===== src/rtl/speed_meas_pkg.sv =====
// Shared definitions for the speed measurement controller: parameter
// defaults, controller state encoding and a small width helper.
package speed_meas_pkg;

    localparam int N_DEF        = 20;
    localparam int PRESCALE_DEF = 1000;
    localparam int K_DEF        = 14400;

    typedef enum logic [2:0] {
        IDLE,
        LOAD,
        START,
        WAIT_DONE,
        PUBLISH
    } state_e;

    // Counter width for a modulus, never below one bit.
    function automatic int clog2_min1(input int value);
        return (value > 1) ? $clog2(value) : 1;
    endfunction

endpackage


===== src/rtl/pulse_sync_edge.sv =====
// Two-flop synchroniser for the raw sensor pulse followed by a registered
// rising-edge detector; the edge pulse appears three clocks after the input rises.
module pulse_sync_edge (
    input  logic clk,
    input  logic reset_n,
    input  logic pulse_i,
    output logic edge_o
);

    // [0],[1] are the synchroniser stages, [2] holds the previous synced level.
    logic [2:0] sync_q;
    logic       edge_q;

    // Shift the pulse through the synchroniser and register the rising edge.
    always_ff @(posedge clk or negedge reset_n) begin
        if (!reset_n) begin
            sync_q <= '0;
            edge_q <= 1'b0;
        end else begin
            sync_q <= {sync_q[1:0], pulse_i};
            edge_q <= sync_q[1] & ~sync_q[2];
        end
    end

    assign edge_o = edge_q;

endmodule


===== src/rtl/speed_meas_ctrl.sv =====
// Measures the period between sensor edges in prescaled ticks and drives an
// external divider to turn it into speed = K / period.  A missing edge for
// TIMEOUT_TICKS reports speed 0 once and waits for a fresh arming edge.
module speed_meas_ctrl
    import speed_meas_pkg::*;
#(
    parameter int N             = N_DEF,
    parameter int PRESCALE      = PRESCALE_DEF,
    parameter int K             = K_DEF,
    parameter int TIMEOUT_TICKS = (1 << N) - 1
) (
    input  logic         clk,
    input  logic         reset_n,
    input  logic         pulse_in,
    output logic [N-1:0] dividend,
    output logic [N-1:0] divisor,
    output logic         sen1,
    output logic         sen2,
    input  logic [N-1:0] div_q,
    input  logic         div_done,
    output logic [N-1:0] speed,
    output logic         speed_valid,
    output logic         overrun
);

    localparam int           PW       = clog2_min1(PRESCALE);
    localparam logic [PW-1:0] PRE_LAST = PW'(PRESCALE - 1);
    localparam logic [N-1:0]  TO_LIM   = N'(TIMEOUT_TICKS);

    logic          edge_pulse;
    logic [PW-1:0] pre_q;
    logic [N-1:0]  cnt_q, period_q, divisor_q, speed_q;
    logic          armed_q, pending_q, to_pend_q, overrun_q;
    logic          sen1_q, sen2_q, valid_q, done_prev_q, fresh_q;
    state_e        state_q;

    logic          tick, timeout_hit, take_period, take_timeout, done_rise;
    logic [N-1:0]  cnt_d, period_d;

    pulse_sync_edge u_sync (
        .clk     (clk),
        .reset_n (reset_n),
        .pulse_i (pulse_in),
        .edge_o  (edge_pulse)
    );

    // A tick landing on the same clock as an edge still belongs to the period
    // that edge closes, so the latched value uses the incremented count.
    assign tick         = (pre_q == PRE_LAST);
    assign cnt_d        = (tick && cnt_q != TO_LIM) ? cnt_q + N'(1) : cnt_q;
    assign period_d     = (cnt_d == '0) ? N'(1) : cnt_d;
    assign timeout_hit  = armed_q && !edge_pulse && (cnt_d == TO_LIM);
    assign take_period  = (state_q == IDLE) && pending_q;
    assign take_timeout = (state_q == IDLE) && !pending_q && to_pend_q;
    assign done_rise    = div_done && !done_prev_q;

    // Prescaler, tick counter, arming, period capture and overrun tracking.
    always_ff @(posedge clk or negedge reset_n) begin
        if (!reset_n) begin
            pre_q     <= '0;
            cnt_q     <= '0;
            period_q  <= '0;
            armed_q   <= 1'b0;
            pending_q <= 1'b0;
            to_pend_q <= 1'b0;
            overrun_q <= 1'b0;
        end else begin
            if (take_timeout) to_pend_q <= 1'b0;
            if (edge_pulse) begin
                pre_q   <= '0;
                cnt_q   <= '0;
                armed_q <= 1'b1;
                if (armed_q) begin
                    period_q  <= period_d;
                    pending_q <= 1'b1;
                    // Only a period the FSM is not taking right now is lost.
                    if (pending_q && !take_period) overrun_q <= 1'b1;
                end
            end else begin
                pre_q <= tick ? '0 : pre_q + PW'(1);
                if (take_period) pending_q <= 1'b0;
                if (timeout_hit) begin
                    cnt_q     <= '0;
                    armed_q   <= 1'b0;
                    to_pend_q <= 1'b1;
                end else if (armed_q) begin
                    cnt_q <= cnt_d;
                end
            end
        end
    end

    // Divider handshake FSM with registered outputs; a pending period takes
    // precedence over a deferred timeout since it was captured earlier.
    always_ff @(posedge clk or negedge reset_n) begin
        if (!reset_n) begin
            state_q     <= IDLE;
            divisor_q   <= '0;
            speed_q     <= '0;
            sen1_q      <= 1'b0;
            sen2_q      <= 1'b0;
            valid_q     <= 1'b0;
            done_prev_q <= 1'b0;
            fresh_q     <= 1'b0;
        end else begin
            valid_q     <= 1'b0;
            done_prev_q <= div_done;
            case (state_q)
                IDLE: begin
                    if (pending_q) begin
                        divisor_q <= period_q;
                        sen1_q    <= 1'b1;
                        state_q   <= LOAD;
                    end else if (to_pend_q) begin
                        speed_q <= '0;
                        valid_q <= 1'b1;
                    end
                end
                LOAD: begin
                    fresh_q <= 1'b0;
                    sen2_q  <= 1'b1;
                    state_q <= START;
                end
                START: begin
                    if (done_rise) fresh_q <= 1'b1;
                    state_q <= WAIT_DONE;
                end
                WAIT_DONE: begin
                    // A done level left over from the previous divide is ignored.
                    if (done_rise || fresh_q) begin
                        sen1_q  <= 1'b0;
                        sen2_q  <= 1'b0;
                        state_q <= PUBLISH;
                    end
                end
                PUBLISH: begin
                    speed_q <= div_q;
                    valid_q <= 1'b1;
                    state_q <= IDLE;
                end
                default: state_q <= IDLE;
            endcase
        end
    end

    assign dividend    = N'(K);
    assign divisor     = divisor_q;
    assign sen1        = sen1_q;
    assign sen2        = sen2_q;
    assign speed       = speed_q;
    assign speed_valid = valid_q;
    assign overrun     = overrun_q;

endmodule

===== config.mk =====
export PLATFORM = ihp-sg13g2
export DESIGN_NAME = speed_meas_ctrl
export DESIGN_NICKNAME = d
export VERILOG_FILES = /design/src/rtl/speed_meas_pkg.sv /design/src/rtl/pulse_sync_edge.sv /design/src/rtl/speed_meas_ctrl.sv
export SDC_FILE = /design/constraint.sdc
export NUM_CORES = 1
export LEC_CHECK = 0
export ABC_AREA = 1
export BUFFER_PORTS_ARGS = -buffer_cell sg13g2_buf_2
export CAP_MARGIN = 0
export CORE_MARGIN = 20
export CORE_UTILIZATION = 56
export DETAILED_ROUTE_END_ITERATION = 8
export PLACE_DENSITY_LB_ADDON = 0.15
export SLEW_MARGIN = 0
export SYNTH_ARGS = -nofsm -noshare
export SYNTH_HDL_FRONTEND = slang
export SYNTH_SLANG_ARGS = --single-unit

===== constraint.sdc =====
create_clock -name clk -period 1.9 [get_ports clk]
set_input_delay 0.19 -clock clk [delete_from_list [all_inputs] [get_ports clk]]
set_output_delay 0.19 -clock clk [all_outputs]
set_load 0.01 [all_outputs]

==> run metrics <==
status finished with violations; violated checks max-fanout violations; total net switching power 1.28 mW; Comb pwr share 18.0%; WP buf/inv 3; Tap Count 0; ys flop type dfrbpq_1; DP HPWL 12700 um; DR vias 4112; worst skew pair latency 0.34 ns; Synth Area per Inst 16.0 um2; worst-path maximum fanout 7; worst-path cell chain nand2_2 > nor2_1 > nand3_1 > nor3_2 > nand3_1 > nand2b_2 > nand2b_1 > nand2_2 > inv_1 > nand3_1 > buf_2 > buf_1 > nand4_1 > nand2_1; synth top area cells dfrbpq_1, nand2_1, nor2_1, o21ai_1, inv_1; # port buffers 67; Num CTS Buffers 17; CTS max path bufs 2; Inst Count DP 663; P_int 4.97 mW; I/O pins 88; Post-Layout Cell Count 707; Final TNS setup 0 ns; Residual DRC 0; Worst Min Path Start div_q[3]; DRT Pass-1 Iters 4; routed length on Metal3 7500 um; Top Layer Used Metal4; Syn. warnings 1; Layout Skew 0.00437 ns; CP most frequent cell nand3_1; Tmin final 1.85 ns; Syn-to-layout area delta 17.0%; max-cap violation count 0; Startpoint Class flop; Fillers 732; Max Fclk 541 MHz; vias in the first global route 4145; core area 0.0153 mm2; total grt overflow 0; Initial DRC Count 116; Clock Power Share 18.7%; Metal4 WL 615 um; first-pass GRT wire length 25500 um; Slowest-stage cell, CP dfrbpq_1; final wirelength 16200 um; Initial Util 58.8%; Rows 32; Worst VDD drop 12.1 mV; htree depth 4; #FFs+latches synth 106; post-synthesis cell type count 27; max incr delay on CP 0.23 ns; Rel. slew slack 82.5%; worst path required time 2.13 ns; sw frac 20.4%; Multi-input gate area 0.00313 mm2; Mapped Cells 560; Nets 727; Seq pwr share 63.2%; Crit Path Category flop to flop; die height 167 um; CTS root buffer buf_4; Metal2 WL 8090 um; PwrDens 595 mW/mm2; via/cell ratio 5.82; Global Route Usage Sum 7.82%; CP startpoint cnt_q[9]$_DFFE_PN0P_; register area 0.00520 mm2; HP Class primary input to flop; crit end category flop; period utilization 97.2%; gpl congestion 0.574; number of inserted diodes 0; Yosys top cell by area dfrbpq_1; Final Setup Violations 0; Synth top cells by count dfrbpq_1, nand2_1, inv_1; count leader, synth dfrbpq_1; layout cell share with drive strength beyond 1 16.0%; die area 0.0278 mm2; register clock-pin slew on the reported worst setup and hold paths 0.04 ns; Seq/Total Area, Yosys 57.8%; antenna-violating nets left 0; P_leak 356 nW; Die X 167 um; CTS tree done; Netlist Area Pre-Place 0.00898 mm2; antenna violations before repair 0; reg-to-reg critical path startpoint cnt_q[9]$_DFFE_PN0P_; CP top delay family simple AND/OR/NAND/NOR gates; largest net degree at the start of global routing 17; Fin Hold WS 0.0219 ns; data arrival time of the worst path 2.07 ns; Pins Over Slew Limit 0; max-fanout violation count 1; share of Yosys cell area claimed by the top area cell type 57.8%; Hold Fails Final Rpt 0; per-cell routed wire length 22.9 um; clk sinks 106; worst slew pin tran 0.438 ns
[sequential cells by signal, indices dropped and copies added (netlist names)]
name and cells:
cnt_q 20, divisor 20, period_q 20, speed 20, pre_q 10, state_q 3
u_sync.sync_q 3, armed_q 1, done_prev_q 1, fresh_q 1, overrun 1, pending_q 1
sen1 1, sen2 1, speed_valid 1, to_pend_q 1, u_sync.edge_o 1
[stage by stage]
stage	instance area [um2]	total power, mW	setup WS, ns	util [%]
CTS	10300	6.30	0.0777	67.6
floorplan	9110	4.55	0.392	-
global placement	9870	5.08	0.171	64.6
global route	10500	6.52	-0.0377	68.8
detailed placement	9870	5.12	0.0831	64.6
finish	10500	6.25	0.0523	68.8
[worst paths after layout]
path,end,slack (ns),depth (start not counted)
worst max register to register,cnt_q[4]$_DFFE_PN0P_,0.05,14
worst max-delay path,cnt_q[4]$_DFFE_PN0P_,0.05,14
worst min-delay path,speed[3]$_DFFE_PN0P_,0.02,3
max in group asynchronous,speed[11]$_DFFE_PN0P_,1.22,4
min in group asynchronous,period_q[19]$_DFFE_PN0P_,0.07,1
worst min register to register,u_sync.sync_q[1]$_DFF_PN0_,0.20,0
[final cells by class]
class / instances / share of cell area [%]
multi-input cells: 344 / 29.8
tie cells: 20 / 1.38
inverters: 70 / 3.63
repair buffers: 144 / 11.7
flip-flops and latches: 106 / 49.5
clock buffers: 17 / 3.73
clock inverters: 6 / 0.311
[logic make-up after synthesis]
family          count (synthesis)  synth area share (%)
compound gates                 74                  7.62
xor+xnor                        8                  1.29
buf+inv                       108                  7.58
flops                         106                  57.8
mux                            15                  3.03
other cells                     2                 0.162
simple gates                  247                  22.5
[worst register-to-register path: stages, from the launching register on]
cell and delay (ns):
dfrbpq_1 0.23, nand2_2 0.08, nor2_1 0.10, nand3_1 0.16
nor3_2 0.18, nand3_1 0.16, nand2b_2 0.17, nand2b_1 0.07
nand2_2 0.07, inv_1 0.06, nand3_1 0.12, buf_2 0.14
buf_1 0.10, nand4_1 0.05, nand2_1 0.05
[layer usage]
layer | up-vias | track usage [%]
Metal5 | - | 0
Metal4 | 0 | 0.324
Metal3 | 96 | 13.1
Metal2 | 1879 | 18.5
Metal1 | 2137 | -
[power groups by stage]
stage	registers, mW	clock network (mW)	logic (mW)
after floorplan	4.04	0	0.513
after global placement	3.96	0	1.12
after detailed placement	3.98	0	1.14
after CTS	3.95	1.20	1.15
after global routing	3.99	1.27	1.25
final	3.95	1.17	1.13
[repair_timing]
action	CTS	global route
endpoints found under the setup margin	0	21
endpoints found under the hold margin	2	0
resized for setup	0	10
hold buffers	2	0
setup buffers	0	19
[placed cells by master, fill, tap and decap left out, drive strengths merged]
cell | Yosys | layout
buf | 38 | 159
nand2 | 110 | 110
dfrbpq | 106 | 106
inv | 70 | 76
nor2 | 61 | 61
o21ai | 44 | 44
nand3 | 30 | 30
a21oi | 26 | 26
tielo | 1 | 16
mux2 | 15 | 15
nor3 | 15 | 15
nand4 | 13 | 13
nor2b | 9 | 9
nand2b | 7 | 7
xnor2 | 5 | 5
tiehi | 1 | 4
a21o | 3 | 3
xor2 | 3 | 3
dlygate4sd3 | 0 | 2
a22oi | 1 | 1
nor4 | 1 | 1
nand3b | 1 | 1
No activity file was read; power rests on OpenSTA's default activity.
